===== src/rtl/ctrl_fsm_p.sv =====
// ctrl_fsm_p: Moore control unit for a small accumulator CPU.
// It sequences fetch and execute, drives bus select, register enables and the
// ALU operation, counts fetched instructions and flags undefined instructions.
module ctrl_fsm_p #(
    parameter int OP_W    = 5,
    parameter int NUM_GPR = 4,
    parameter int IDX_W   = 3,
    parameter int CNT_W   = 16
) (
    input  logic                    clk,
    input  logic                    rst_n,
    input  logic                    start,
    input  logic                    z,
    input  logic [OP_W+IDX_W-1:0]   instruction,
    output logic [2:0]              alu_op,
    output logic [3:0]              read_sel,
    output logic [6+NUM_GPR:0]      write_en,
    output logic [6+NUM_GPR:0]      inc_en,
    output logic [6+NUM_GPR:0]      clr_en,
    output logic                    busy,
    output logic                    end_process,
    output logic                    illegal_op,
    output logic [CNT_W-1:0]        instr_count
);

    // Enable-vector bit positions
    localparam int EN_PC  = 0;
    localparam int EN_AR  = 1;
    localparam int EN_IR  = 2;
    localparam int EN_AC  = 3;
    localparam int EN_R   = 4;
    localparam int EN_DM  = 5;
    localparam int EN_ALU = 6;
    localparam int EN_G0  = 7;

    // Bus source codes
    localparam logic [3:0] RS_PC = 4'd1;
    localparam logic [3:0] RS_AR = 4'd2;
    localparam logic [3:0] RS_IR = 4'd3;
    localparam logic [3:0] RS_AC = 4'd4;
    localparam logic [3:0] RS_R  = 4'd5;
    localparam logic [3:0] RS_DM = 4'd6;
    localparam logic [3:0] RS_IM = 4'd7;
    localparam logic [3:0] RS_G0 = 4'd8;

    // Opcode map
    localparam logic [OP_W-1:0] OP_NOP    = OP_W'(0);
    localparam logic [OP_W-1:0] OP_LDAC   = OP_W'(1);
    localparam logic [OP_W-1:0] OP_LDIAC  = OP_W'(2);
    localparam logic [OP_W-1:0] OP_STAC   = OP_W'(3);
    localparam logic [OP_W-1:0] OP_MVACR  = OP_W'(4);
    localparam logic [OP_W-1:0] OP_MVACAR = OP_W'(5);
    localparam logic [OP_W-1:0] OP_MVACG  = OP_W'(6);
    localparam logic [OP_W-1:0] OP_MVGAC  = OP_W'(7);
    localparam logic [OP_W-1:0] OP_ADD    = OP_W'(8);
    localparam logic [OP_W-1:0] OP_SUB    = OP_W'(9);
    localparam logic [OP_W-1:0] OP_MUL    = OP_W'(10);
    localparam logic [OP_W-1:0] OP_LSHIFT = OP_W'(11);
    localparam logic [OP_W-1:0] OP_INAC   = OP_W'(12);
    localparam logic [OP_W-1:0] OP_CLAC   = OP_W'(13);
    localparam logic [OP_W-1:0] OP_JPNZ   = OP_W'(14);
    localparam logic [OP_W-1:0] OP_JPZ    = OP_W'(15);
    localparam logic [OP_W-1:0] OP_JMP    = OP_W'(16);
    localparam logic [OP_W-1:0] OP_HALT   = OP_W'(31);

    typedef enum logic [2:0] {
        S_IDLE,
        S_START,
        S_FETCH1,
        S_FETCH2,
        S_EXEC1,
        S_EXEC2,
        S_HALT
    } state_t;

    state_t            state;
    state_t            state_next;
    logic [OP_W-1:0]   op_q;
    logic [IDX_W-1:0]  idx_q;
    logic              gpr_ok;
    logic              exec_illegal;

    assign gpr_ok = (32'(idx_q) < 32'(NUM_GPR));

    // Classify the latched instruction as undefined (bad opcode or bad register index)
    always_comb begin
        exec_illegal = 1'b0;
        case (op_q)
            OP_NOP, OP_LDAC, OP_LDIAC, OP_STAC, OP_MVACR, OP_MVACAR,
            OP_ADD, OP_SUB, OP_MUL, OP_LSHIFT, OP_INAC, OP_CLAC,
            OP_JPNZ, OP_JPZ, OP_JMP, OP_HALT: exec_illegal = 1'b0;
            OP_MVACG, OP_MVGAC:               exec_illegal = !gpr_ok;
            default:                          exec_illegal = 1'b1;
        endcase
    end

    // State register
    always_ff @(posedge clk or negedge rst_n) begin
        if (!rst_n) begin
            state <= S_IDLE;
        end else begin
            state <= state_next;
        end
    end

    // Next-state logic; z only matters in EXEC1 of a conditional jump
    always_comb begin
        state_next = state;
        case (state)
            S_IDLE:   state_next = start ? S_START : S_IDLE;
            S_START:  state_next = S_FETCH1;
            S_FETCH1: state_next = S_FETCH2;
            S_FETCH2: state_next = S_EXEC1;
            S_EXEC1: begin
                state_next = S_FETCH1;
                if (exec_illegal) begin
                    state_next = S_HALT;
                end else begin
                    case (op_q)
                        OP_LDAC, OP_LDIAC, OP_JMP: state_next = S_EXEC2;
                        OP_JPNZ: state_next = z ? S_FETCH1 : S_EXEC2;
                        OP_JPZ:  state_next = z ? S_EXEC2 : S_FETCH1;
                        OP_HALT: state_next = S_HALT;
                        default: state_next = S_FETCH1;
                    endcase
                end
            end
            S_EXEC2:  state_next = S_FETCH1;
            S_HALT:   state_next = start ? S_START : S_HALT;
            default:  state_next = S_IDLE;
        endcase
    end

    // Opcode/index latch loaded while the instruction register is stable in FETCH2
    always_ff @(posedge clk or negedge rst_n) begin
        if (!rst_n) begin
            op_q  <= '0;
            idx_q <= '0;
        end else if (state == S_FETCH2) begin
            op_q  <= instruction[OP_W+IDX_W-1:IDX_W];
            idx_q <= instruction[IDX_W-1:0];
        end
    end

    // Fetched-instruction counter, wraps naturally and survives a restart from HALT
    always_ff @(posedge clk or negedge rst_n) begin
        if (!rst_n) begin
            instr_count <= '0;
        end else if (state == S_FETCH2) begin
            instr_count <= instr_count + CNT_W'(1);
        end
    end

    // Sticky illegal flag: set when an undefined instruction halts, cleared by restart
    always_ff @(posedge clk or negedge rst_n) begin
        if (!rst_n) begin
            illegal_op <= 1'b0;
        end else if (state == S_EXEC1 && exec_illegal) begin
            illegal_op <= 1'b1;
        end else if (state == S_HALT && start) begin
            illegal_op <= 1'b0;
        end
    end

    // Moore outputs from state and latched opcode/index
    always_comb begin
        alu_op      = 3'd0;
        read_sel    = 4'd0;
        write_en    = '0;
        inc_en      = '0;
        clr_en      = '0;
        busy        = 1'b0;
        end_process = 1'b0;
        case (state)
            S_START: begin
                busy          = 1'b1;
                clr_en[EN_PC] = 1'b1;
                clr_en[EN_AR] = 1'b1;
            end
            S_FETCH1: begin
                busy            = 1'b1;
                read_sel        = RS_IM;
                write_en[EN_IR] = 1'b1;
            end
            S_FETCH2: begin
                busy          = 1'b1;
                inc_en[EN_PC] = 1'b1;
            end
            S_EXEC1: begin
                busy = 1'b1;
                case (op_q)
                    OP_LDAC: begin
                        read_sel        = RS_AC;
                        write_en[EN_AR] = 1'b1;
                    end
                    OP_LDIAC: begin
                        read_sel        = RS_IR;
                        write_en[EN_AR] = 1'b1;
                    end
                    OP_STAC: begin
                        read_sel        = RS_AC;
                        write_en[EN_DM] = 1'b1;
                    end
                    OP_MVACR: begin
                        read_sel        = RS_AC;
                        write_en[EN_R]  = 1'b1;
                    end
                    OP_MVACAR: begin
                        read_sel        = RS_AC;
                        write_en[EN_AR] = 1'b1;
                    end
                    OP_MVACG: begin
                        if (gpr_ok) begin
                            read_sel = RS_AC;
                            for (int k = 0; k < NUM_GPR; k++) begin
                                if (32'(idx_q) == k) begin
                                    write_en[EN_G0+k] = 1'b1;
                                end
                            end
                        end
                    end
                    OP_MVGAC: begin
                        if (gpr_ok) begin
                            read_sel        = RS_G0 + 4'(idx_q);
                            write_en[EN_AC] = 1'b1;
                        end
                    end
                    OP_ADD: begin
                        alu_op           = 3'd1;
                        write_en[EN_ALU] = 1'b1;
                    end
                    OP_SUB: begin
                        alu_op           = 3'd2;
                        write_en[EN_ALU] = 1'b1;
                    end
                    OP_MUL: begin
                        alu_op           = 3'd3;
                        write_en[EN_ALU] = 1'b1;
                    end
                    OP_LSHIFT: begin
                        alu_op           = 3'd4;
                        write_en[EN_ALU] = 1'b1;
                    end
                    OP_INAC: inc_en[EN_AC] = 1'b1;
                    OP_CLAC: clr_en[EN_AC] = 1'b1;
                    default: ;
                endcase
            end
            S_EXEC2: begin
                busy = 1'b1;
                case (op_q)
                    OP_LDAC, OP_LDIAC: begin
                        read_sel        = RS_DM;
                        write_en[EN_AC] = 1'b1;
                    end
                    OP_JPNZ, OP_JPZ, OP_JMP: begin
                        read_sel        = RS_IR;
                        write_en[EN_PC] = 1'b1;
                    end
                    default: ;
                endcase
            end
            S_HALT:  end_process = 1'b1;
            default: ;
        endcase
    end

    // RS_PC, RS_AR and RS_R are part of the bus map but never selected by this sequencer
    logic unused_codes;
    assign unused_codes = ^{RS_PC, RS_AR, RS_R};

endmodule


===== config.mk =====
export PLATFORM = ihp-sg13g2
export DESIGN_NAME = ctrl_fsm_p
export DESIGN_NICKNAME = d
export VERILOG_FILES = /design/src/rtl/ctrl_fsm_p.sv
export SDC_FILE = /design/constraint.sdc
export NUM_CORES = 1
export LEC_CHECK = 0
export ABC_AREA = 0
export BUFFER_PORTS_ARGS = -buffer_cell sg13g2_buf_4
export CORE_MARGIN = 24
export CORE_UTILIZATION = 37
export CTS_CLUSTER_DIAMETER = 120
export DETAILED_ROUTE_END_ITERATION = 6
export MAX_ROUTING_LAYER = Metal4
export PLACE_DENSITY = 0.68
export SYNTH_ARGS = -nofsm -noshare
export SYNTH_HDL_FRONTEND = slang
export SYNTH_SLANG_ARGS = --single-unit
export TNS_END_PERCENT = 30

===== constraint.sdc =====
create_clock -name clk -period 3.8 [get_ports clk]
set_input_delay 0.19 -clock clk [delete_from_list [all_inputs] [get_ports clk]]
set_output_delay 0.19 -clock clk [all_outputs]
set_load 0.02 [all_outputs]

==> reports/metrics.yaml, run 1 <==
worst-setup-path-type: "reg2out"
reg2reg_to: "instr_count[15]$_DFFE_PN0P_"
yosysUniqueCellTypes: 29
synthDominantCellAreaShare_pct: 45.7
worstPathMaxFanout: 8
place_ws_ps: 2380
n_tap_cell: 0
ir_drop_mv: 2.86
grt_setup_unrepaired: "no"
finalHoldViolations: 0
grt_max_degree: 9
hold_path_class: "in2reg"
drtIter0Drc: 81
clk_latency_ps: 190
crit_arrival_ps: 1430
maxCapViolations: 0
metal2_usage_pct: 11.4
drt-wirelength-per-cell_microns: 25.1
clock_sinks: 28
synthTopCellsByArea: "dfrbpq_1 (46%), buf_1 (5.6%), xnor2_1 (5.3%)"
cts_tree: "done"
synthCells: 194
worstMarginPinSlew_ps: 239
ant_nets: 0
synth_most_common_cell: "dfrbpq_1"
reg2regPathDepth: 6
use_metal3_pct: 7.50
num_antenna_cells: 0
cts_buffer_depth: 2
area_growth_pct: 28.7
cts.htree.levels: 2
die_w_microns: 138
io-pin-count: 71
gp_congestion: 0.615
setup-tns-final_ps: 0
crit_path_end_kind: "primary output"
setup_viol: 0
port-buffer-count: 53
cts_hold_buffers: 0
post_route_cells_drive_above_1_share_pct: 22.9
grt_pass1_vias: 1452
viasPerCell: 5.16
dr.pass1.iters: 4
top_usage_layer: "Metal2"
nets: 272
p_leak_nw: 269
cts_buffers: 5
drv_fanout: 0
outcome: "completed"
cts_root_buffer: "buf_4"
synth_ff_type: "dfrbpq_1"
dieHeight_microns: 138
start_util_pct: 38.5
fin_crit_ps: 1620
p_per_area_mw_per_mm2: 296
timing.slew.headroom_pct: 90.5
wl_mm: 6.47
syn_area_per_cell_sq_um: 15.5
die_area_sq_mm: 0.0191
worstHoldStart: "instruction[6]"
skew_ps: 3.25
rows: 23
hold-path-endpoint: "op_q[3]$_DFFE_PN0P_"
grt_first_pass_wirelength_mm: 9.76
ys_ff_latch: 28
core_area_sq_mm: 0.00780
fill_cells: 462
yosysTopAreaCell: "dfrbpq_1"
num_vias: 1331
reg2reg_from: "state[2]$_DFF_PN0_"
yosysWarnings: 1
cts_resized: 0
synthTopCellsByCount: "dfrbpq_1 (28), buf_1 (23), nand2_1 (16), nor2_1 (16)"
antenna_found_initial: 0
setup_ws_ps: 2180
clkTransAtPathRegs_ps: 40
synth_seq_area_share_pct: 45.7
use_metal4_pct: 0
rrSetupSlack_ps: 2390
syn_area_sq_mm: 0.00300
drv_slew: 0
fmax_mhz: 615
grt_remaining_overflow: 0
period_share_pct: 42.8
holdPathStages: 3
track_usage_pct: 6.41
setup.worst_path.start_class: "register"
cp.required_ps: 3610
hpwl_mm: 5.51
cts_setup_buffers: 0
drc_errors: 0
[placed cells by master (no fill, tap or decap), types with 5 or more instances in the layout]
master    count
xnor2_1      11
and2_1        5
inv_1         6
nor2b_1       6
xor2_1        9
nand3_1      11
dfrbpq_1     28
nor3_1       10
buf_1        15
tielo        17
mux2_1        5
buf_4        58
o21ai_1       9
nand2_1      16
a21oi_1       7
nor2_1       16
or2_1         5
[registers in the layout (all words and copies together) (netlist names)]
name,flops
idx_q,3
illegal_op,1
state,3
op_q,5
instr_count,16
[critical path, cell delays in order, from the launching register on]
cell	delay [ps]
dfrbpq_1	190
buf_1	140
buf_1	180
nand2b_1	100
nor2_1	70
nand4_1	210
or2_1	160
nor2_1	70
buf_4	120
[worst max-delay path by stage]
stage / from / endpoint / slack [ps] / cells after the start
floorplan: state[2]$_DFF_PN0_ / alu_op[0] / 2420 / 4
global placement: state[2]$_DFF_PN0_ / instr_count[15]$_DFFE_PN0P_ / 2390 / 6
detailed placement: state[2]$_DFF_PN0_ / instr_count[15]$_DFFE_PN0P_ / 2380 / 6
CTS: op_q[1]$_DFFE_PN0P_ / write_en[10] / 2160 / 8
global route: op_q[1]$_DFFE_PN0P_ / write_en[9] / 2030 / 8
finish: op_q[1]$_DFFE_PN0P_ / write_en[10] / 2180 / 8
[area by class of cell]
class | count | area, sq um | area share [%]
Tie cell | 17 | 123 | 3.19
Timing Repair Buffer | 68 | 878 | 22.7
Inverter | 6 | 32.7 | 0.845
Multi-Input combinational cell | 134 | 1390 | 35.9
Clock buffer | 5 | 72.6 | 1.88
Sequential cell | 28 | 1370 | 35.5
[kinds of logic (layout without fill, tap and decap cells)]
kind of cell / Yosys count / in the layout / synth area share [%]
other: 1 / 17 / 0.242
buffers and inverters: 31 / 79 / 7.91
and+or+nand+nor: 89 / 89 / 27.1
xor gates and xnor gates: 20 / 20 / 9.66
muxes: 5 / 5 / 3.02
DFF: 28 / 28 / 45.7
AOI/OAI and AO/OA: 20 / 20 / 6.46
[power by group]
group | internal [mW] | switching [mW]
Sequential | 0.519 | 0.0615
Combinational | 0.211 | 0.246
Clock | 0.0486 | 0.0565
[stage by stage]
step | power, mW | cell area [sq um] | std cells | hold slack, ps | utilization, %
after floorplan | 0.883 | 3120 | 210 | 286 | -
final | 1.14 | 3870 | 258 | 151 | 49.5
after global placement | 1.05 | 3790 | 253 | 273 | 48.6
after CTS | 1.15 | 3870 | 258 | 143 | 49.5
after detailed placement | 1.05 | 3790 | 253 | 283 | 48.6
after global routing | 1.21 | 3870 | 258 | 143 | 49.5
[per-layer routing]
layer / wire, microns / up-vias
Metal2: 3550 / 549
Metal3: 2880 / 8
Metal1: - / 774
Metal4: 38 / 0
Metal5: 0 / -
Power figures use the tool's default switching activity.
==> inputs of run 2 (changes only) <==
--- a/config.mk
+++ b/config.mk
@@ -12,7 +12,7 @@
 export CTS_CLUSTER_DIAMETER = 120
 export DETAILED_ROUTE_END_ITERATION = 6
 export MAX_ROUTING_LAYER = Metal4
-export PLACE_DENSITY = 0.68
+export PLACE_DENSITY = 0.7
 export SYNTH_ARGS = -nofsm -noshare
 export SYNTH_HDL_FRONTEND = slang
 export SYNTH_SLANG_ARGS = --single-unit
==> constraint.sdc (replaced) <==
create_clock -name clk -period 1.33 [get_ports clk]
set_input_delay 0.0665 -clock clk [delete_from_list [all_inputs] [get_ports clk]]
set_output_delay 0.0665 -clock clk [all_outputs]
set_load 0.02 [all_outputs]
==> run 2 against run 1 <==
Compared with the run above:
- sequential power rose to 2.9 times the previous value
- critical path depth down 2
- first-iteration DRC count up 1.2%
- clock power rose to 2.8 times the previous value
- sequential cell count unchanged
- wire length up 1.1%
- combinational power rose to 2.9 times the previous value
- non-clock buffer count up 5
- die area unchanged
- critical path type unchanged
==> reports/metrics.yaml, run 2 (synthesis results as in run 1) <==
drt-metal2-wl_mm: 3.64
wl_mm: 6.54
post_route_cells_drive_above_1_share_pct: 26.6
cts_buffer_depth: 2
maxCapViolations: 0
p_per_area_mw_per_mm2: 841
cts_root_buffer: "buf_4"
outcome: "completed"
num_antenna_cells: 0
fill_cells: 478
nets: 277
n_tap_cell: 0
fin_crit_ps: 1250
finalHoldViolations: 0
gp_congestion: 0.632
route.metal4.wl_microns: 50
die_w_microns: 138
grt_first_pass_wirelength_mm: 9.78
drc_errors: 0
timing.slew.headroom_pct: 91.5
rrSetupSlack_ps: 210
grt_remaining_overflow: 0
dpl-instance-area_sq_mm: 0.00382
wl_metal3_mm: 2.84
cts.htree.levels: 2
die_area_sq_mm: 0.0191
fmax_mhz: 803
dieHeight_microns: 138
clkTransAtPathRegs_ps: 40
power_mw: 3.32
worstMarginPinSlew_ps: 213
ir_drop_mv: 7.53
track_usage_pct: 6.31
num_vias: 1398
start_util_pct: 38.5
period_share_pct: 93.7
worstPathMaxFanout: 4
crit_path_end_kind: "primary output"
p_leak_nw: 260
cts_tree: "done"
setup_viol: 0
clk_latency_ps: 190
ant_nets: 0
finalCoreUtilization_pct: 50.6
skew_ps: 1.89
rows: 23
final_cell_mix: "buf_4 (58), dfrbpq_1 (26), buf_1 (18)"
holdWs_ps: 32.0
design_area_sq_mm: 0.00395
layout_commonest_cell: "buf_4"
setup.worst_path.start_class: "register"
hold_path_class: "in2reg"
core_area_sq_mm: 0.00780
reg_top3: "instr_count x16, op_q x5"
clock_sinks: 28
regMostFlops: "instr_count"
dr.pass1.iters: 4
grt_pass1_vias: 1494
viasPerCell: 5.32
drv_fanout: 0
cts_buffers: 5
crit_arrival_ps: 1180
setup-tns-final_ps: 0
drv_slew: 0
area_growth_pct: 31.3
grt_max_degree: 9
io-pin-count: 71
cp.required_ps: 1260
hpwl_mm: 5.59
largest_register_ffs: 16
antenna_found_initial: 0
worst-setup-path-type: "reg2out"
port-buffer-count: 53
drt-wirelength-per-cell_microns: 24.9
drtIter0Drc: 82
## run 2: cell count changes in the layout (fill, tap and decap cells not counted), sizes merged
cell	previous run	this run
buf	73	78
## run 2: final cells by class
type | count | area [sq um] | area share (%)
inverter | 6 | 32.7 | 0.828
multi-input combinational | 134 | 1420 | 36.1
clock buffer | 5 | 72.6 | 1.84
sequential | 28 | 1380 | 34.9
timing repair buffer | 73 | 918 | 23.3
tie | 17 | 123 | 3.13
## run 2: metal layers
| metal | track usage, % | part of all wire, % | vias up |
|---|---|---|---|
| Metal1 | - | - | 784 |
| Metal2 | 11.2 | 56 | 600 |
| Metal3 | 7.41 | 44 | 14 |
| Metal4 | 0 | 0.76 | 0 |
| Metal5 | - | 0 | - |
## run 2: through the flow
stage | worst slack (ps) | std cells
final | 84.0 | 263
after global routing | -13.1 | 263
after CTS | 1.43 | 262
after detailed placement | 189 | 257
after global placement | 202 | 257
after floorplan | 72.4 | 210
## run 2: power breakdown
part	switching, mW	internal, mW	total [mW]
sequential	0.198	1.49	1.69
combinational	0.703	0.634	1.34
clock	0.155	0.139	0.294
total	1.06	2.26	3.32
## run 2: what timing repair did
item	CTS	global route
setup buffers	0	1
resized for setup	1	9
pin swaps	0	1
setup endpoints to repair	2	13
hold buffers	0	0
## run 2: critical path, cell delays in order, from the launching register on
cell	delay, ps
dfrbpq_1	190
nor2b_2	150
and2_2	150
nand4_1	160
or2_1	160
nor2_1	70
buf_4	110
## run 2: worst paths after layout
path                                        startpoint                     endpoint  cells past startpoint
setup / recovery                    state[2]$_DFF_PN0_                 write_en[10]                      6
hold / removal                          instruction[6]          op_q[3]$_DFFE_PN0P_                      3
setup reg to reg                    state[1]$_DFF_PN0_   instr_count[8]$_DFFE_PN0P_                      5
hold reg to reg            instr_count[15]$_DFFE_PN0P_  instr_count[15]$_DFFE_PN0P_                      1
max in group asynchronous                        rst_n  instr_count[13]$_DFFE_PN0P_                      2
min in group asynchronous                        rst_n       illegal_op$_DFFE_PN0P_                      1
==> inputs of run 3 (changes only) <==
--- a/config.mk
+++ b/config.mk
@@ -7,12 +7,14 @@
 export LEC_CHECK = 0
 export ABC_AREA = 0
 export BUFFER_PORTS_ARGS = -buffer_cell sg13g2_buf_4
+export CELL_PAD_IN_SITES_DETAIL_PLACEMENT = 0
+export CELL_PAD_IN_SITES_GLOBAL_PLACEMENT = 1
 export CORE_MARGIN = 24
-export CORE_UTILIZATION = 37
+export CORE_UTILIZATION = 34
 export CTS_CLUSTER_DIAMETER = 120
 export DETAILED_ROUTE_END_ITERATION = 6
 export MAX_ROUTING_LAYER = Metal4
-export PLACE_DENSITY = 0.7
+export PLACE_DENSITY = 0.82
 export SYNTH_ARGS = -nofsm -noshare
 export SYNTH_HDL_FRONTEND = slang
 export SYNTH_SLANG_ARGS = --single-unit
==> run 3 against run 2 <==
Compared with the run above:
- wire length is 0.24% higher
- via count decreased by 0.36%
- maximum frequency is 2.2% higher
- core utilization is 4.0 points lower
- register-to-register slack got worse by 50 ps
- die area grew 5.7%
- non-clock buffer count fell by 1
- power grew 0.87%
- clock power hardly changed
- first-iteration DRC count fell by 27%
- sequential share of layout area hardly changed
==> reports/metrics.yaml, run 3 (synthesis results as in run 1) <==
outcome: "completed"
fin_cells: 262
crit_arrival_ps: 1150
layout_commonest_cell: "buf_4"
antenna_found_initial: 0
rows: 24
skew_ps: 3.02
drt-wirelength-per-cell_microns: 25.0
grt_max_degree: 9
drc_errors: 0
drtIter0Drc: 60
die_w_microns: 142
num_vias: 1393
die_area_sq_mm: 0.0202
hold_path_class: "in2reg"
p_per_area_mw_per_mm2: 847
core_area_sq_mm: 0.00849
worst_path_dominant_cell_family: "simple AND/OR/NAND/NOR gates"
cts_buffers: 5
port-buffer-count: 53
ir_drop_mv: 13.0
clock_sinks: 28
grt_first_pass_wirelength_mm: 9.73
gp_congestion: 0.615
grt_setup_unrepaired: "no"
crit_cells: 5
reg_top3: "instr_count x16, op_q x5"
fill_cells: 524
power_mw: 3.35
track_usage_pct: 6.10
clk_latency_ps: 190
period_share_pct: 91.7
dieHeight_microns: 142
setup-tns-final_ps: 0
placedCellCount: 255
n_tap_cell: 0
slowest_stage: "dfrbpq_2"
worstMarginPinSlew_ps: 233
timing.slew.headroom_pct: 90.7
viasPerCell: 5.32
drv_slew: 0
worstPathMaxFanout: 6
ant_nets: 0
cts_buffer_depth: 2
fin_crit_ps: 1220
start_util_pct: 35.4
io-pin-count: 71
area_growth_pct: 31.6
grt_remaining_overflow: 0
fmax_mhz: 820
final_cell_mix: "buf_4 (59), dfrbpq_1 (24), tielo (17)"
drv_fanout: 0
clkTransAtPathRegs_ps: 50
holdPathStages: 3
grt_pass1_vias: 1477
setup_viol: 0
cts.htree.levels: 2
cts_root_buffer: "buf_4"
cts_tree: "done"
worst-setup-path-type: "reg2out"
largest_register_ffs: 16
post_route_cells_drive_above_1_share_pct: 28.6
critPathBufInv: 2
critPathMaxStageDelay_ps: 200
dr.pass1.iters: 4
setup.worst_path.start_class: "register"
path_cells: "nor2b_2 > nand2_1 > buf_1 > nor4_1 > buf_4"
hpwl_mm: 5.62
holdWs_ps: 32.5
reg2regPathDepth: 5
nets: 276
wl_mm: 6.55
cp.required_ps: 1260
p_leak_nw: 307
num_antenna_cells: 0
maxCapViolations: 0
crit_path_end_kind: "primary output"
regMostFlops: "instr_count"
finalHoldViolations: 0
## run 3: worst min-delay path, cell delays in order
cell,delay [ps]
buf_4,60
nand2_1,30
o21ai_1,40
## run 3: worst paths after layout
| check | slack, ps | from | end |
|---|---|---|---|
| setup / recovery | 110 | state[2]$_DFF_PN0_ | alu_op[2] |
| hold / removal | 30 | instruction[1] | idx_q[1]$_DFFE_PN0P_ |
| setup reg to reg | 160 | state[1]$_DFF_PN0_ | instr_count[15]$_DFFE_PN0P_ |
| hold reg to reg | 290 | instr_count[15]$_DFFE_PN0P_ | instr_count[15]$_DFFE_PN0P_ |
| max in group asynchronous | 960 | rst_n | state[0]$_DFF_PN0_ |
| min in group asynchronous | 70 | rst_n | instr_count[1]$_DFFE_PN0P_ |
## run 3: timing repair
action,4_1_cts,5_1_grt
setup buffers,0,2
setup endpoints to repair,0,16
resized for setup,0,15
hold buffers,0,0
## run 3: area by class of cell
class	instances	area, sq um	share of cell area (%)
flip-flops and latches	28	1380	34.9
inverters	6	32.7	0.826
tie cells	17	123	3.12
repair buffers	72	920	23.3
multi-input cells	134	1430	36.1
clock buffers	5	72.6	1.84
## run 3: metal layers
layer | routed length [microns] | part of all wire [%] | up-vias | global-route usage [%]
Metal1 | - | - | 779 | -
Metal2 | 3560 | 54 | 602 | 10.6
Metal3 | 2970 | 45 | 12 | 7.32
Metal4 | 21 | 0.32 | 0 | 0
Metal5 | 0 | 0 | - | -
## run 3: power by group
group	switching [mW]	internal, mW
logic	0.712	0.650
registers	0.194	1.50
clock network	0.158	0.139
## run 3: metrics by stage
stage	setup slack (ps)	area [sq um]	util, %
2_1_floorplan	72.4	3120	-
3_3_place_gp	216	3810	44.9
6_report	110	3950	46.6
5_1_grt	5.40	3950	46.6
3_5_place_dp	174	3810	44.9
4_1_cts	13.3	3880	45.7
